<file path="config.mk">
export PLATFORM = ihp-sg13g2
export DESIGN_NAME = phase_seq_first
export DESIGN_NICKNAME = d
export VERILOG_FILES = /design/src/rtl/phase_seq_pkg.sv /design/src/rtl/modn_counter.sv /design/src/rtl/phase_seq_first.sv
export SDC_FILE = /design/constraint.sdc
export NUM_CORES = 1
export LEC_CHECK = 0
export BUFFER_PORTS_ARGS = -buffer_cell sg13g2_buf_2
export CORE_AREA = 20 20 83 86
export CTS_CLUSTER_DIAMETER = 80
export DETAILED_ROUTE_END_ITERATION = 8
export DIE_AREA = 0 0 103 106
export PLACE_DENSITY = 0.46
export RECOVER_POWER = 100
export SYNTH_ARGS = -nofsm -noshare
export SYNTH_HDL_FRONTEND = slang
export SYNTH_SLANG_ARGS = --single-unit
</file>
<file path="constraint.sdc">
create_clock -name clk -period 1 [get_ports clk]
set_input_delay 0.15 -clock clk [delete_from_list [all_inputs] [get_ports clk]]
set_output_delay 0.15 -clock clk [all_outputs]
set_load 0.1 [all_outputs]
</file>
<file path="src/rtl/phase_seq_pkg.sv">
`default_nettype none
// +----------------------------------------------------------------------------+
// | Module      : phase_seq_pkg                                                |
// | Description : Shared helpers for the phase_seq_first sequencer: the phase  |
// |               width function and the parameter-legality predicate.         |
// | Ports       : none (package)                                               |
// | Revision    : 1.0 - initial release                                        |
// +----------------------------------------------------------------------------+
package phase_seq_pkg;

  // Phase register width. It is never narrower than one bit, so N=1-like
  // corner values still give a legal vector.
  function automatic int phase_w(input int n);
    int w;
    w = $clog2(n);
    return (w < 1) ? 1 : w;
  endfunction

  // True when the parameter set describes a realisable sequencer.
  function automatic bit params_legal(input int n, input int target,
                                      input int cnt_w);
    return (n >= 2) && (target >= 0) && (target < n) && (cnt_w >= 1);
  endfunction

endpackage : phase_seq_pkg
`default_nettype wire

</file>
<file path="src/rtl/modn_counter.sv">
`default_nettype none
// +----------------------------------------------------------------------------+
// | Module      : modn_counter                                                 |
// | Description : Modulo-N up counter. Advances on inc and wraps exactly from  |
// |               N-1 back to 0, so values >= N are never reached.             |
// | Ports       : clk  - clock, rising edge                                    |
// |               rst  - synchronous active-low reset, clears q to 0           |
// |               inc  - advance enable                                        |
// |               q    - current count [W-1:0]                                 |
// |               wrap - high when the next edge wraps q from N-1 to 0         |
// | Revision    : 1.0 - initial release                                        |
// +----------------------------------------------------------------------------+
module modn_counter #(
  parameter int N = 3,
  parameter int W = 2
) (
  input  logic         clk,
  input  logic         rst,
  input  logic         inc,
  output logic [W-1:0] q,
  output logic         wrap
);

  localparam logic [W-1:0] C_LAST = W'(N - 1);

  logic [W-1:0] q_q;
  logic [W-1:0] q_d;
  logic         at_last;

  assign at_last = (q_q == C_LAST);

  always_comb begin
    q_d = q_q;
    if (inc) begin
      q_d = at_last ? '0 : q_q + W'(1);
    end
  end

  always_ff @(posedge clk) begin
    if (!rst) begin
      q_q <= '0;
    end else begin
      q_q <= q_d;
    end
  end

  assign q    = q_q;
  assign wrap = inc & at_last;

endmodule : modn_counter
`default_nettype wire

</file>
<file path="src/rtl/phase_seq_first.sv">
`default_nettype none
// +----------------------------------------------------------------------------+
// | Module      : phase_seq_first                                              |
// | Description : Parametrised modulo-N phase sequencer with a sticky first-   |
// |               arrival flag, per-hit pulse, saturating hit counter,         |
// |               software clear and optional one-shot freeze.                 |
// | Ports       : clk       - clock, rising edge                               |
// |               rst       - synchronous active-low reset                     |
// |               en        - advance enable                                   |
// |               clr_first - synchronous clear of first and hit_cnt           |
// |               phase     - current phase [PW-1:0]                           |
// |               hit       - registered one-cycle pulse on a target hit       |
// |               first     - registered sticky flag, set by any hit           |
// |               hit_cnt   - saturating hit count [CNT_W-1:0]                 |
// | Revision    : 1.0 - initial release                                        |
// +----------------------------------------------------------------------------+
module phase_seq_first
  import phase_seq_pkg::*;
#(
  parameter int N       = 3,
  parameter int TARGET  = 2,
  parameter int CNT_W   = 4,
  parameter int ONESHOT = 0,
  localparam int PW     = phase_w(N)
) (
  input  logic             clk,
  input  logic             rst,
  input  logic             en,
  input  logic             clr_first,
  output logic [PW-1:0]    phase,
  output logic             hit,
  output logic             first,
  output logic [CNT_W-1:0] hit_cnt
);

  localparam logic [PW-1:0]    C_TARGET  = PW'(TARGET);
  localparam logic [CNT_W-1:0] C_CNT_MAX = '1;
  localparam logic             C_ONESHOT = (ONESHOT != 0);

  generate
    if (!params_legal(N, TARGET, CNT_W)) begin : g_bad_params
      $error("phase_seq_first: illegal parameters N=%0d TARGET=%0d CNT_W=%0d",
             N, TARGET, CNT_W);
    end
  endgenerate

  logic             hit_q;
  logic             first_q;
  logic [CNT_W-1:0] cnt_q;
  logic [CNT_W-1:0] cnt_d;
  logic [PW-1:0]    phase_w_q;
  logic             adv;
  logic             hit_c;
  logic             wrap_unused;

  // In one-shot mode a set first flag freezes the phase until cleared.
  assign adv   = en & ~(C_ONESHOT & first_q);
  assign hit_c = adv & (phase_w_q == C_TARGET);

  modn_counter #(
    .N (N),
    .W (PW)
  ) u_phase (
    .clk  (clk),
    .rst  (rst),
    .inc  (adv),
    .q    (phase_w_q),
    .wrap (wrap_unused)
  );

  // A hit coinciding with a clear counts as the first hit of the new epoch.
  always_comb begin
    cnt_d = cnt_q;
    if (clr_first && hit_c) begin
      cnt_d = CNT_W'(1);
    end else if (clr_first) begin
      cnt_d = '0;
    end else if (hit_c && (cnt_q != C_CNT_MAX)) begin
      cnt_d = cnt_q + CNT_W'(1);
    end
  end

  always_ff @(posedge clk) begin
    if (!rst) begin
      hit_q   <= 1'b0;
      first_q <= 1'b0;
      cnt_q   <= '0;
    end else begin
      hit_q   <= hit_c;
      first_q <= (first_q & ~clr_first) | hit_c;
      cnt_q   <= cnt_d;
    end
  end

  assign phase   = phase_w_q;
  assign hit     = hit_q;
  assign first   = first_q;
  assign hit_cnt = cnt_q;

endmodule : phase_seq_first
`default_nettype wire

</file>
<file path="ihp-sg13g2_excerpts/config.mk">
# From ihp-sg13g2/config.mk (excerpt)
# A value set with ?= is a default, which the design's own settings replace.
export DONT_USE_CELLS += \
sg13g2_lgcp_1 \
sg13g2_sighold \
sg13g2_slgcp_1 \
sg13g2_dfrbp_2
export CORE_MARGIN ?= 17.5
export PLACE_DENSITY ?= 0.65
export MIN_ROUTING_LAYER    ?= Metal2
export MAX_ROUTING_LAYER    ?= Metal5
</file>
<file path="ihp-sg13g2_excerpts/tech.lef">
# From ihp-sg13g2/lef/sg13g2_tech.lef (excerpt)
LAYER Metal1
  TYPE ROUTING ;
  DIRECTION HORIZONTAL ;
  PITCH 0.42 ;
  WIDTH 0.16 ;
END Metal1
LAYER Metal2
  TYPE ROUTING ;
  DIRECTION VERTICAL ;
  PITCH 0.48 ;
  WIDTH 0.20 ;
END Metal2
LAYER Metal3
  TYPE ROUTING ;
  DIRECTION HORIZONTAL ;
  PITCH 0.42 ;
  WIDTH 0.20 ;
END Metal3
LAYER Metal4
  TYPE ROUTING ;
  DIRECTION VERTICAL ;
  PITCH 0.48 ;
  WIDTH 0.20 ;
END Metal4
LAYER Metal5
  TYPE ROUTING ;
  DIRECTION HORIZONTAL ;
  PITCH 0.42 ;
  WIDTH 0.20 ;
END Metal5
# From ihp-sg13g2/lef/sg13g2_stdcell.lef (excerpt)
SITE CoreSite
  CLASS CORE ;
  SIZE 0.48 BY 3.78 ;
END CoreSite
</file>
<file path="ihp-sg13g2_excerpts/setRC.tcl">
# From ihp-sg13g2/setRC.tcl (excerpt)
# Resistance in kohm and capacitance in pF, per um of wire. Final timing uses extracted values instead.
set_layer_rc -layer Metal2 -resistance 2.53519E-03 -capacitance 1.69121E-04
set_layer_rc -layer Metal3 -resistance 1.54329E-03 -capacitance 1.82832E-04
set_layer_rc -layer Metal4 -resistance 6.31424E-04 -capacitance 1.66454E-04
set_layer_rc -layer Metal5 -resistance 6.84051E-04 -capacitance 8.57431E-05
set_wire_rc -signal -resistance 2.07259E-03 -capacitance 1.73072E-04
set_wire_rc -clock -resistance 2.48603E-03 -capacitance 1.44812E-04
</file>
<file path="ihp-sg13g2_excerpts/cells.lib">
/* Parts of the Liberty data used for synthesis and timing (excerpt, values as in the source).
   Cells: for some kinds of gate, the type with the most instances after synthesis of run 1. Some
   cells of the worst setup path after layout of run 1 are included. Some of that path's arcs have
   their delay table, with only the index points near the path's slews and loads. The other tables
   are samples, cut to their first index points. Everything else is left out. */
/* ihp-sg13g2/lib/sg13g2_stdcell_typ_1p20V_25C.lib */
library (sg13g2_stdcell_typ_1p20V_25C) {
  delay_model : table_lookup;
  capacitive_load_unit (1,pf);
  leakage_power_unit : "1pW";
  time_unit : "1ns";
  voltage_unit : "1V";
  input_threshold_pct_fall : 50;
  input_threshold_pct_rise : 50;
  nom_temperature : 25;
  nom_voltage : 1.2;
  output_threshold_pct_fall : 50;
  output_threshold_pct_rise : 50;
  slew_lower_threshold_pct_fall : 20;
  slew_lower_threshold_pct_rise : 20;
  slew_upper_threshold_pct_fall : 80;
  slew_upper_threshold_pct_rise : 80;
  operating_conditions (sg13g2_stdcell_typ_1p20V_25C) {
    process : 1;
    temperature : 25;
    voltage : 1.2;
  }
  lu_table_template (TIMING_DELAY_7x7ds1) {
    variable_1 : input_net_transition;
    variable_2 : total_output_net_capacitance;
  }
  power_lut_template (passive_POWER_7x1ds1) {
    variable_1 : input_transition_time;
  }
  cell (sg13g2_and4_1) {
    area : 14.5152;
    pin (X) {
      direction : "output";
      function : "(A*B*C*D)";
      timing () {
        related_pin : "D";
        timing_sense : positive_unate;
        timing_type : combinational;
        cell_rise (TIMING_DELAY_7x7ds1) {
          index_1 ("0.0966, 0.174");
          index_2 ("0.001, 0.0234");
          values ( \
            "0.167619, 0.250848", \
            "0.188147, 0.272422" \
          );
        }
      }
    }
    pin (A) {
      direction : "input";
      capacitance : 0.00236977;
      rise_capacitance : 0.0023564;
      fall_capacitance : 0.00238314;
    }
    pin (B) {
      direction : "input";
      capacitance : 0.00249579;
      rise_capacitance : 0.00253026;
      fall_capacitance : 0.00246131;
    }
    pin (C) {
      direction : "input";
      capacitance : 0.00249119;
      rise_capacitance : 0.00253497;
      fall_capacitance : 0.00244741;
    }
    pin (D) {
      direction : "input";
      capacitance : 0.00249915;
      rise_capacitance : 0.00255237;
      fall_capacitance : 0.00244592;
    }
  }
  cell (sg13g2_dfrbpq_1) {
    area : 48.9888;
    cell_leakage_power : 510.516;
    pin (Q) {
      direction : "output";
      function : "IQ";
      timing () {
        related_pin : "CLK";
        timing_sense : non_unate;
        timing_type : rising_edge;
        cell_rise (TIMING_DELAY_7x7ds1) {
          index_1 ("0.0186, 0.0966");
          index_2 ("0.001, 0.0234");
          values ( \
            "0.156312, 0.221556", \
            "0.193883, 0.259702" \
          );
        }
      }
    }
    pin (CLK) {
      direction : "input";
      capacitance : 0.00276968;
      rise_capacitance : 0.00296935;
      fall_capacitance : 0.00253673;
      internal_power () {
        rise_power (passive_POWER_7x1ds1) {
          index_1 ("0.0186, 0.0966");
          values ( \
            "0.0110468, 0.0106605" \
          );
        }
      }
    }
    pin (D) {
      direction : "input";
      capacitance : 0.00141962;
      rise_capacitance : 0.00140953;
      fall_capacitance : 0.00142972;
    }
    pin (RESET_B) {
      direction : "input";
      capacitance : 0.00508666;
      rise_capacitance : 0.00509659;
      fall_capacitance : 0.00507838;
    }
    ff (IQ,IQN) {
      clear : "RESET_B'";
      clocked_on : "CLK";
      next_state : "D";
    }
  }
  cell (sg13g2_inv_1) {
    area : 5.4432;
    cell_leakage_power : 63.0032;
    pin (Y) {
      direction : "output";
      function : "!(A)";
    }
    pin (A) {
      direction : "input";
      capacitance : 0.00286745;
      rise_capacitance : 0.0029192;
      fall_capacitance : 0.00281571;
    }
  }
  cell (sg13g2_nand2b_1) {
    area : 9.072;
    cell_leakage_power : 128.618;
    pin (Y) {
      direction : "output";
      function : "!(!A_N*B)";
    }
    pin (A_N) {
      direction : "input";
      capacitance : 0.00224218;
      rise_capacitance : 0.0022721;
      fall_capacitance : 0.00221226;
    }
    pin (B) {
      direction : "input";
      capacitance : 0.00302537;
      rise_capacitance : 0.00314371;
      fall_capacitance : 0.00290704;
    }
  }
  cell (sg13g2_nand3b_1) {
    area : 12.7008;
    pin (Y) {
      direction : "output";
      function : "!(!A_N*B*C)";
      timing () {
        related_pin : "C";
        timing_sense : negative_unate;
        timing_type : combinational;
        cell_fall (TIMING_DELAY_7x7ds1) {
          index_1 ("0.0186, 0.0966, 0.174");
          index_2 ("0.0234, 0.039");
          values ( \
            "0.196311, 0.289526", \
            "0.226951, 0.320666", \
            "0.253028, 0.347963" \
          );
        }
      }
    }
    pin (A_N) {
      direction : "input";
      capacitance : 0.00222256;
      rise_capacitance : 0.00225252;
      fall_capacitance : 0.00219259;
    }
    pin (B) {
      direction : "input";
      capacitance : 0.00297309;
      rise_capacitance : 0.00307879;
      fall_capacitance : 0.00286738;
    }
    pin (C) {
      direction : "input";
      capacitance : 0.00298984;
      rise_capacitance : 0.00311115;
      fall_capacitance : 0.00286853;
    }
  }
  cell (sg13g2_o21ai_1) {
    area : 9.072;
    cell_leakage_power : 126.64;
    pin (Y) {
      direction : "output";
      function : "!((A1+A2)*B1)";
      timing () {
        related_pin : "A2";
        timing_sense : negative_unate;
        timing_type : combinational;
        cell_rise (TIMING_DELAY_7x7ds1) {
          index_1 ("0.174, 0.3294");
          index_2 ("0.001, 0.0234");
          values ( \
            "0.108542, 0.286795", \
            "0.138326, 0.351492" \
          );
        }
      }
    }
    pin (A1) {
      direction : "input";
      capacitance : 0.00337155;
      rise_capacitance : 0.00346418;
      fall_capacitance : 0.00327892;
    }
    pin (A2) {
      direction : "input";
      capacitance : 0.0033406;
      rise_capacitance : 0.00352754;
      fall_capacitance : 0.00315366;
    }
    pin (B1) {
      direction : "input";
      capacitance : 0.00320963;
      rise_capacitance : 0.00329962;
      fall_capacitance : 0.00311964;
    }
  }
}
</file>
Word-level counts from Yosys, hierarchy flattened
Cells that the tools add are included.

storage, ports and cells
  flip-flop bits (word level) = 8
  input bits = 4
  output and inout bits = 8
  word-level logic and storage cells = 22

operators by class
  $add $sub $neg = 2
  equal/unequal tests = 2
  mux-type cells = 4
  bitwise logic cells = 5
  reduce and logical (&&, ||, !) cells = 4

operators with widths
  operator                                       number
  adder 4 x 1 -> 4 bit (second input constant)   1
  inequality test 4 bit (second input constant)  1
  two-way mux 1 bit                              3
  nonzero test 3 bit                             1
  OR reduction 3 bit                             1
  adder 2 x 1 -> 2 bit (second input constant)   1
  bitwise AND 1 bit                              2
  == test 2 bit (second input constant)          1
  logical AND 1 bit                              2
  two-way mux 2 bit                              1
  inverter 1 bit                                 2
  OR 1 bit                                       1

Logic depth before layout (Yosys ltp)
Gate-level depths: netlist of run 1.

  word-level depth = 6
  depth in mapped cells = 4
  mapped depth without buffers = 3

Hierarchy
From an unflattened synthesis of run 1, not the netlist that was laid out.

unflattened totals
  cells, all modules = 47
  area total of the unflattened synthesis = 745.7 µm²

modules (own cells, without submodules)
  module           instances  cells each  area an instance (µm²)  sequential area each (µm²)
  phase_seq_first  1          34          551.6                   293.9
  modn_counter     1          13          194.1                   98.0

Worst setup path before layout of run 1
No wires, ideal clock.

  path type = reg-to-reg
  from = register u_phase.q_q[1] (netlist: u_phase.q[1])
  to = register cnt_q[2] (netlist: hit_cnt[2])
  library setup time = 0.129 ns
  arrival time = 0.984 ns
  required time = 0.871 ns
  setup slack = -0.113 ns
  stages on the path, launching flop included = 5
  buffers on the path = 1
  period minus slack after synthesis = 1.113 ns
  cells stage by stage = dfrbpq_1 nand3b_1 buf_4 or4_1 a22oi_1

between the ends
  longest elaborated chain between the ends = 4
  elaborated cells between the ends (all ways) = 5
  classes of those cells = 1 x eq/ne; 1 x bitwise; 3 x reduce/logical

RTL lines
  element                              line                   source
  from (decl)                          modn_counter.sv:26     logic [W-1:0] q_q;
  from (signal assigned)               modn_counter.sv:43     q_q <= q_d;
  == test 2 bit (*)                    phase_seq_first.sv:58  assign hit_c = adv & (phase_w_q == C_TARGET);
  bitwise AND 1 bit (*)                phase_seq_first.sv:58
  logical AND 1 bit                    phase_seq_first.sv:74  if (clr_first && hit_c) begin
  OR reduction 3 bit (no source line)  n/a
  to (signal assigned)                 phase_seq_first.sv:91  cnt_q <= cnt_d;
  to (decl)                            phase_seq_first.sv:49  logic [CNT_W-1:0] cnt_q;

Mark *: on every way between the ends. The rest lies on a longest branch, timed or not.
A chain may end at the register's enable or synchronous reset.

Worst setup path in the final report of run 1
  from = register u_phase.q_q[1] (netlist: u_phase.q[1])
  to = register cnt_q[1] (netlist: hit_cnt[1])

The elaborated chain is that of the path after synthesis.

The excerpt's cells in the synthesized netlist of run 1
cells by type
  library cell                   number  total area (µm²)
  dfrbpq_1                       8       391.9
  inv_1                          5       27.2
  nand2b_1                       4       36.3
  o21ai_1                        3       27.2
  nand3b_1                       2       25.4
  and4_1                         1       14.5
  types not in the excerpt (13)  19      190.5
  all cells                      42      713.0

Slew, load and delay along the final worst setup path of run 1
With extracted wires. A load is pins plus wire; the timer also models wire resistance, so a delay can differ from the table's value at that load.

start of the path
  path type = reg-to-reg
  clock arrival at the launching flip-flop = 0.1494 ns

arcs
  library cell  timing arc  edge in and out  input wire delay (ns)  slew at the input (ns)  load (pF)  cell delay (ns)
  dfrbpq_1      CLK to Q    rise to rise     0.0000                 0.0466                  0.0200     0.2251
  nand3b_1      C to Y      rise to fall     0.0003                 0.0886                  0.0248     0.2320
  o21ai_1       A2 to Y     fall to rise     0.0002                 0.2229                  0.0042     0.1449
  and4_1        D to X      rise to rise     0.0000                 0.1070                  0.0020     0.1742

end of the path
  arrival time = 0.9261 ns
  required time = 1.0355 ns
  setup slack = 0.1094 ns

==> results.ini, run 1 <==
[worst_setup_path]
slowest_stage=dfrbpq_1
crit_chain=nand3b_1 -> o21ai_1 -> and4_1
arrival_ns=0.93
cp.required_ns=1.04
worstPathMaxFanout=7
crit_type=reg2reg
r2r_start=u_phase.q[1]
crit_family=simple AND/OR/NAND/NOR gates
cp.depth=3
endpoint_kind=flop
worstReg2RegEnd=hit_cnt[1]
critPathCapture=hit_cnt[1]
r2r_cells=3
critical_path_buf_inv_count=0
max_stage_delay_ns=0.23
startpoint=u_phase.q[1]
start_kind=flop
reg2reg_setup_slack_ns=0.11

[grt]
track_usage_pct=1.74
grt_pass1_wl_mm=1.98
grt_max_degree=8
grt_overflow_total=0
antenna_found_initial=0
grt_pass1_vias=318

[finish]
fill_cells=284
drive_above_1_share_pct=15.6
final_cells=64
final_nets=69
n_antenna_cell=0
post-route-cell-area_um2=884
areaGrowthSynthToFinish_pct=23.9

[clock_tree]
cts_htree_levels=1
clkTransAtPathRegs_ns=0.06
cts_setup_buffers=0
cts_tree=built
root_buffer=buf_2
cts_resized=0
clock_latency_ns=0.16
clkSinkCount=8
cts_buffers=3
postCtsHoldBufs=0
clock_path_buffers=2

[route]
ant_nets=0
wl_mm=1.28
route.metal4.wl_um=3
wirelength_metal2_um=757
drc=0
wl_metal3_um=521
first_pass_iters=4
dr.first_iter.drc_count=24
vias=327
wire_per_inst_um=20.0
routed_via_density=5.11

[logic_synthesis]
synth_seq_area_share_pct=55.0
avgSynthCellArea_um2=17.0
synth_common_cells=8 x dfrbpq_1, 5 x inv_1, 4 x nand2b_1
synth_top_area_share_pct=55.0
ys_types=19
synthCells=42
synth_ff_type=dfrbpq_1
yosysMostFrequentCell=dfrbpq_1
synth-seq-cells=8
syn-cell-area_um2=713
yosysTopAreaCell=dfrbpq_1
yosysWarnings=1
synthTopCellsByArea=dfrbpq_1 55%, nand2b_1 5.1%, or4_1 4.1%

[sta]
hold_viol_final=0
rsz0062_at_grt=false
setup_violations=0
worstMarginPinSlew_ns=0.426
finalCriticalPeriod_ns=0.891
slew_headroom_pct=83.0
fin_crit_sh_pct=89.1
setup_tns_ns=0
maxSlewViolCount=0
skew_ns=0.00717
drv_fanout=0
max_freq_ghz=1.12

[placed_design]
io_buffer_count=11
place_congestion=0.462
dp.cells=60
place_area_um2=862

[floorplanning]
pin_count=12
die-area_mm2=0.0109
core_area_mm2=0.00377
num_rows=16
start_util_pct=18.9
die_w_um=103
tap_cells=0
die_y_um=106

[run_status]
outcome=complete, no violations

[min_path]
min_path_type=in2reg
hold_depth=2

[pwr]
power.density_mw_per_mm2=723
power.leakage_nw=179
ir_drop_mv=2.33

[flow_run]
drv_cap=0

-- kinds of logic (layout without fill, tap and decap cells) --
logic type / after synthesis / in the layout / synth area share [%]
DFF: 8 / 8 / 55.0
buffers and inverters: 6 / 21 / 5.85
other: 1 / 8 / 1.02
and+or+nand+nor: 20 / 20 / 28.2
AOI/OAI and AO/OA: 7 / 7 / 9.92
-- per-stage QoR --
stage / utilization (%) / setup slack (ns) / power [mW] / hold slack (ns)
finish: 23.4 / 0.109 / 0.639 / 0.176
global route: 23.4 / 0.0419 / 0.662 / 0.166
CTS: 23.8 / 0.124 / 0.647 / 0.172
detailed placement: 22.8 / 0.129 / 0.504 / 0.305
global placement: 22.8 / 0.141 / 0.505 / 0.288
floorplan: - / 0.0139 / 0.490 / 0.237
-- per-layer routing --
| metal | track usage (%) | share of wire [%] | vias to the layer above |
|---|---|---|---|
| Metal1 | - | - | 184 |
| Metal4 | 0 | 0.23 | 0 |
| Metal3 | 2.53 | 41 | 2 |
| Metal5 | 0 | 0 | - |
| Metal2 | 4.78 | 59 | 141 |
-- worst min path at each step --
stage	start	endpoint	slack [ns]
final	rst	u_phase.q[0]	0.18
after global placement	first	first	0.29
after global routing	rst	u_phase.q[0]	0.17
after CTS	rst	u_phase.q[0]	0.17
after floorplan	rst	u_phase.q[0]	0.24
after detailed placement	first	first	0.31
-- power breakdown --
group | internal (mW) | switching (mW) | total [mW]
Combinational | 0.0146 | 0.0380 | 0.0526
Clock | 0.0705 | 0.0727 | 0.143
Sequential | 0.439 | 0.00367 | 0.443
Total | 0.524 | 0.114 | 0.639
-- cell usage in the layout, fill, tap and decap left out, drive strengths merged --
master  count
buf        16
tiehi       8
dfrbpq      8
inv         5
nand2b      4
o21ai       3
and2        2
nand3b      2
or4         2
nand3       2
nor2        2
nand2       2
a21oi       2
and4        1
a22oi       1
nor2b       1
and3        1
nor3        1
a221oi      1
-- registers in the layout (all words and copies together), names as in the netlist --
register,cells
hit_cnt,4
first,1
u_phase.q,2
hit,1
-- layout make-up --
| cell class | count | area, um2 | area share, % |
|---|---|---|---|
| clock buffer | 4 | 34.5 | 3.90 |
| inverter | 5 | 27.2 | 3.08 |
| multi-input combinational | 27 | 272 | 30.8 |
| sequential | 8 | 394 | 44.6 |
| tie | 8 | 58.1 | 6.57 |
| timing repair buffer | 12 | 98.0 | 11.1 |
Note: power is estimated with default switching activity, not from simulation.
==> run 2: changes to the inputs <==
==> constraint.sdc (replaced) <==
create_clock -name clk -period 0.95 [get_ports clk]
set_input_delay 0.1425 -clock clk [delete_from_list [all_inputs] [get_ports clk]]
set_output_delay 0.1425 -clock clk [all_outputs]
set_load 0.1 [all_outputs]
==> results.ini, run 2 (synthesis gave the netlist of run 1 again) <==
[worst_setup_path]
crit_type=reg2reg
start_kind=flop
arrival_ns=0.91
endpoint_kind=flop
worstPathMaxFanout=7
cp.required_ns=0.98

[clock_tree]
clock_latency_ns=0.15
cts_htree_levels=1
clkSinkCount=8
root_buffer=buf_2
cts_setup_buffers=0
cts_tree=built
clkTransAtPathRegs_ns=0.05
clock_path_buffers=2
cts_resized=0
cts_buffers=3
postCtsHoldBufs=0

[run_status]
outcome=complete, no violations

[pwr]
sequentialPowerShare_pct=71.2
ir_drop_mv=2.11
power.leakage_nw=180
combPwrFrac_pct=8.5
power_switching_share_pct=17.5
power.switching_mw=0.115
p_clk_share_pct=20.3
p_int_mw=0.542
power.density_mw_per_mm2=744

[route]
dr.first_iter.drc_count=17
drc=0
wl_mm=1.33
routed_via_density=5.13
first_pass_iters=3
vias=323
ant_nets=0
wire_per_inst_um=21.1

[sta]
finalCriticalPeriod_ns=0.879
fin_crit_sh_pct=92.5
drv_fanout=0
skew_ns=0.00514
hold_viol_final=0
worstMarginPinSlew_ns=0.426
rsz0062_at_grt=false
maxSlewViolCount=0
slew_headroom_pct=83.0
max_freq_ghz=1.14
setup_tns_ns=0
setup_violations=0
worst_hold_slack_ns=0.178

[finish]
final_common_cell=buf_2
layout_common_cells=11 x buf_2, 8 x tiehi, 5 x inv_1, 5 x dfrbpq_1
post-route-cell-area_um2=884
largest_register_ffs=4
drive_above_1_share_pct=22.2
multi_input_area_um2=272
register_area_um2=397
n_antenna_cell=0
fill_cells=275
final_cells=63
final_util_pct=23.4
final_nets=69
areaGrowthSynthToFinish_pct=23.9

[floorplanning]
start_util_pct=18.9
tap_cells=0
core_area_mm2=0.00377
die_w_um=103
pin_count=12
num_rows=16
die-area_mm2=0.0109
die_y_um=106

[grt]
busiest_layer=Metal2
use_metal2_pct=5.06
track_usage_pct=1.81
grt_pass1_wl_mm=2.02
antenna_found_initial=0
grt_max_degree=8
grt_pass1_vias=339
global_route.usage.metal4_pct=0
metal3_usage_pct=2.57
grt_overflow_total=0

[placed_design]
dp.cells=60
place_area_um2=867
io_buffer_count=11
place_congestion=0.462
dp_hpwl_mm=1.10

[min_path]
min_path_type=in2reg

[flow_run]
drv_cap=0

-- run 2: cell types whose count changed in the layout (fill, tap and decap cells not counted), sizes merged --
cell	delta
buf	-1
-- run 2: worst paths after layout --
check / slack [ns] / to / from / cells past startpoint
worst min-delay path: 0.18 / u_phase.q[0] / rst / 2
worst max-delay path: 0.07 / hit_cnt[1] / u_phase.q[0] / 3
worst max register to register: 0.07 / hit_cnt[1] / u_phase.q[0] / 3
worst min register to register: 0.30 / first / first / 2
-- run 2: metrics by stage --
step	setup slack, ns	total power [mW]
floorplan	0.0178	0.517
global placement	0.0992	0.532
detailed placement	0.0800	0.532
CTS	0.0693	0.668
global route	0.0215	0.681
finish	0.0714	0.657
-- run 2: power groups by stage --
stage | sequential [mW] | combinational (mW) | clock [mW]
after floorplan | 0.498 | 0.0185 | 0
after global placement | 0.475 | 0.0567 | 0
after detailed placement | 0.475 | 0.0567 | 0
after CTS | 0.468 | 0.0569 | 0.142
after global routing | 0.468 | 0.0603 | 0.153
final | 0.468 | 0.0559 | 0.133
-- run 2: final cells by class --
class / count / area share (%)
clock buffer: 3 / 3.08
multi-input combinational: 27 / 30.8
inverter: 5 / 3.08
tie: 8 / 6.57
timing repair buffer: 12 / 11.5
sequential: 8 / 45.0
-- run 2: critical path: stages (launching register included) --
cell and delay [ns]:
dfrbpq_2 0.21, nand3b_1 0.23, o21ai_1 0.15, and4_1 0.18
-- run 2: metal layers --
layer   wire length, um  share of wire [%]  vias up
Metal1                -                  -      183
Metal2              793                 60      140
Metal3              539                 40        0
Metal4                0                  0        0
Metal5                0                  0        -
==> run 3: changes to the inputs <==
--- a/config.mk
+++ b/config.mk
@@ -10,7 +10,6 @@
 export CTS_CLUSTER_DIAMETER = 80
 export DETAILED_ROUTE_END_ITERATION = 8
 export DIE_AREA = 0 0 103 106
-export PLACE_DENSITY = 0.46
 export RECOVER_POWER = 100
 export SYNTH_ARGS = -nofsm -noshare
 export SYNTH_HDL_FRONTEND = slang
==> results.ini, run 3 (synthesis gave the netlist of run 1 again) <==
[placed_design]
place_area_um2=867
io_buffer_count=11
place_congestion=0.486

[pwr]
power_switching_share_pct=18.2
sequentialPowerShare_pct=70.6
p_clk_share_pct=21.0
ir_drop_mv=2.44
power.switching_mw=0.120
power.leakage_nw=181
p_int_mw=0.541
combPwrFrac_pct=8.4
power.density_mw_per_mm2=750

[grt]
track_usage_pct=1.96
grt_overflow_total=0
grt_pass1_vias=321
grt_max_degree=8
grt_pass1_wl_mm=1.98
antenna_found_initial=0

[worst_setup_path]
cp.required_ns=0.98
crit_type=reg2reg
r2r_start=u_phase.q[0]
endpoint_kind=flop
worstPathMaxFanout=7
start_kind=flop
startpoint=u_phase.q[0]
arrival_ns=0.92

[route]
dr.first_iter.drc_count=20
wl_mm=1.38
first_pass_iters=4
wire_per_inst_um=21.9
ant_nets=0
routed_via_density=5.56
vias=350
drc=0

[sta]
worstMarginPinSlew_ns=0.426
setup_tns_ns=0
drv_fanout=0
fin_crit_sh_pct=93.1
worst_hold_slack_ns=0.171
skew_ns=0.00154
maxSlewViolCount=0
setup_violations=0
finalCriticalPeriod_ns=0.884
slew_headroom_pct=83.0
max_freq_ghz=1.13
hold_viol_final=0
rsz0062_at_grt=false

[finish]
final_common_cell=buf_2
layout_common_cells=12 x buf_2, 8 x tiehi, 7 x dfrbpq_1
drive_above_1_share_pct=20.6
final_nets=69
post-route-cell-area_um2=882
areaGrowthSynthToFinish_pct=23.7
n_antenna_cell=0
largest_register_ffs=4

[flow_run]
drv_cap=0

[floorplanning]
num_rows=16
core_area_mm2=0.00377
die_w_um=103
tap_cells=0
die-area_mm2=0.0109
start_util_pct=18.9
pin_count=12
die_y_um=106

[clock_tree]
clock_latency_ns=0.15
cts_htree_levels=1
clock_path_buffers=2
cts_buffers=3
root_buffer=buf_2
clkTransAtPathRegs_ns=0.05
cts_setup_buffers=0
postCtsHoldBufs=0
clkSinkCount=8
cts_tree=built
cts_resized=0

[min_path]
min_from=rst
min_path_type=in2reg

[run_status]
outcome=complete, no violations

-- run 3: changes by cell type in the layout (fill, tap and decap cells not counted) --
| cell | previous run | this run |
|---|---|---|
| dfrbpq_2 | 3 | 1 |
| buf_1 | 4 | 3 |
| dfrbpq_1 | 5 | 7 |
| buf_2 | 11 | 12 |
-- run 3: critical path, stage by stage (launching register included) --
cell and delay [ns]:
dfrbpq_1 0.21, nand3b_1 0.24, or4_1 0.23, a22oi_1 0.07
-- run 3: power by group through the flow --
| stage | clock (mW) | sequential [mW] | combinational [mW] |
|---|---|---|---|
| floorplan | 0 | 0.498 | 0.0185 |
| global placement | 0 | 0.475 | 0.0560 |
| CTS | 0.145 | 0.468 | 0.0563 |
| finish | 0.139 | 0.467 | 0.0556 |
| global route | 0.159 | 0.466 | 0.0598 |
| detailed placement | 0 | 0.475 | 0.0562 |
-- run 3: cell type report --
type	count	area, um2
clock buffers	3	27.2
fillers	278	2890
multi-input cells	27	272
tie cells	8	58.1
inverters	5	27.2
flip-flops and latches	8	394
repair buffers	12	103
-- run 3: metrics by stage --
stage	cells	utilization [%]	total power [mW]	setup WS (ns)
floorplan	49	-	0.517	0.0178
CTS	63	23.7	0.669	0.0833
global route	63	23.4	0.685	0.00940
global placement	60	23.0	0.531	0.101
finish	63	23.4	0.661	0.0655
detailed placement	60	23.0	0.531	0.0841
-- run 3: worst paths after layout --
path                                      to  slack (ns)  cells after the start
worst max-delay path              hit_cnt[2]        0.07                      3
worst min-delay path            u_phase.q[0]        0.17                      2
worst max register to register    hit_cnt[2]        0.07                      3
worst min register to register         first        0.31                      2
-- run 3: routing by layer --
metal | wire length [um] | part of all wire (%) | global-route usage, % | up-vias
Metal3 | 645 | 47 | 3.52 | 6
Metal4 | 42 | 3.0 | 0 | 0
Metal2 | 691 | 50 | 4.41 | 159
Metal1 | - | - | - | 185
Metal5 | 0 | 0 | 0 | -
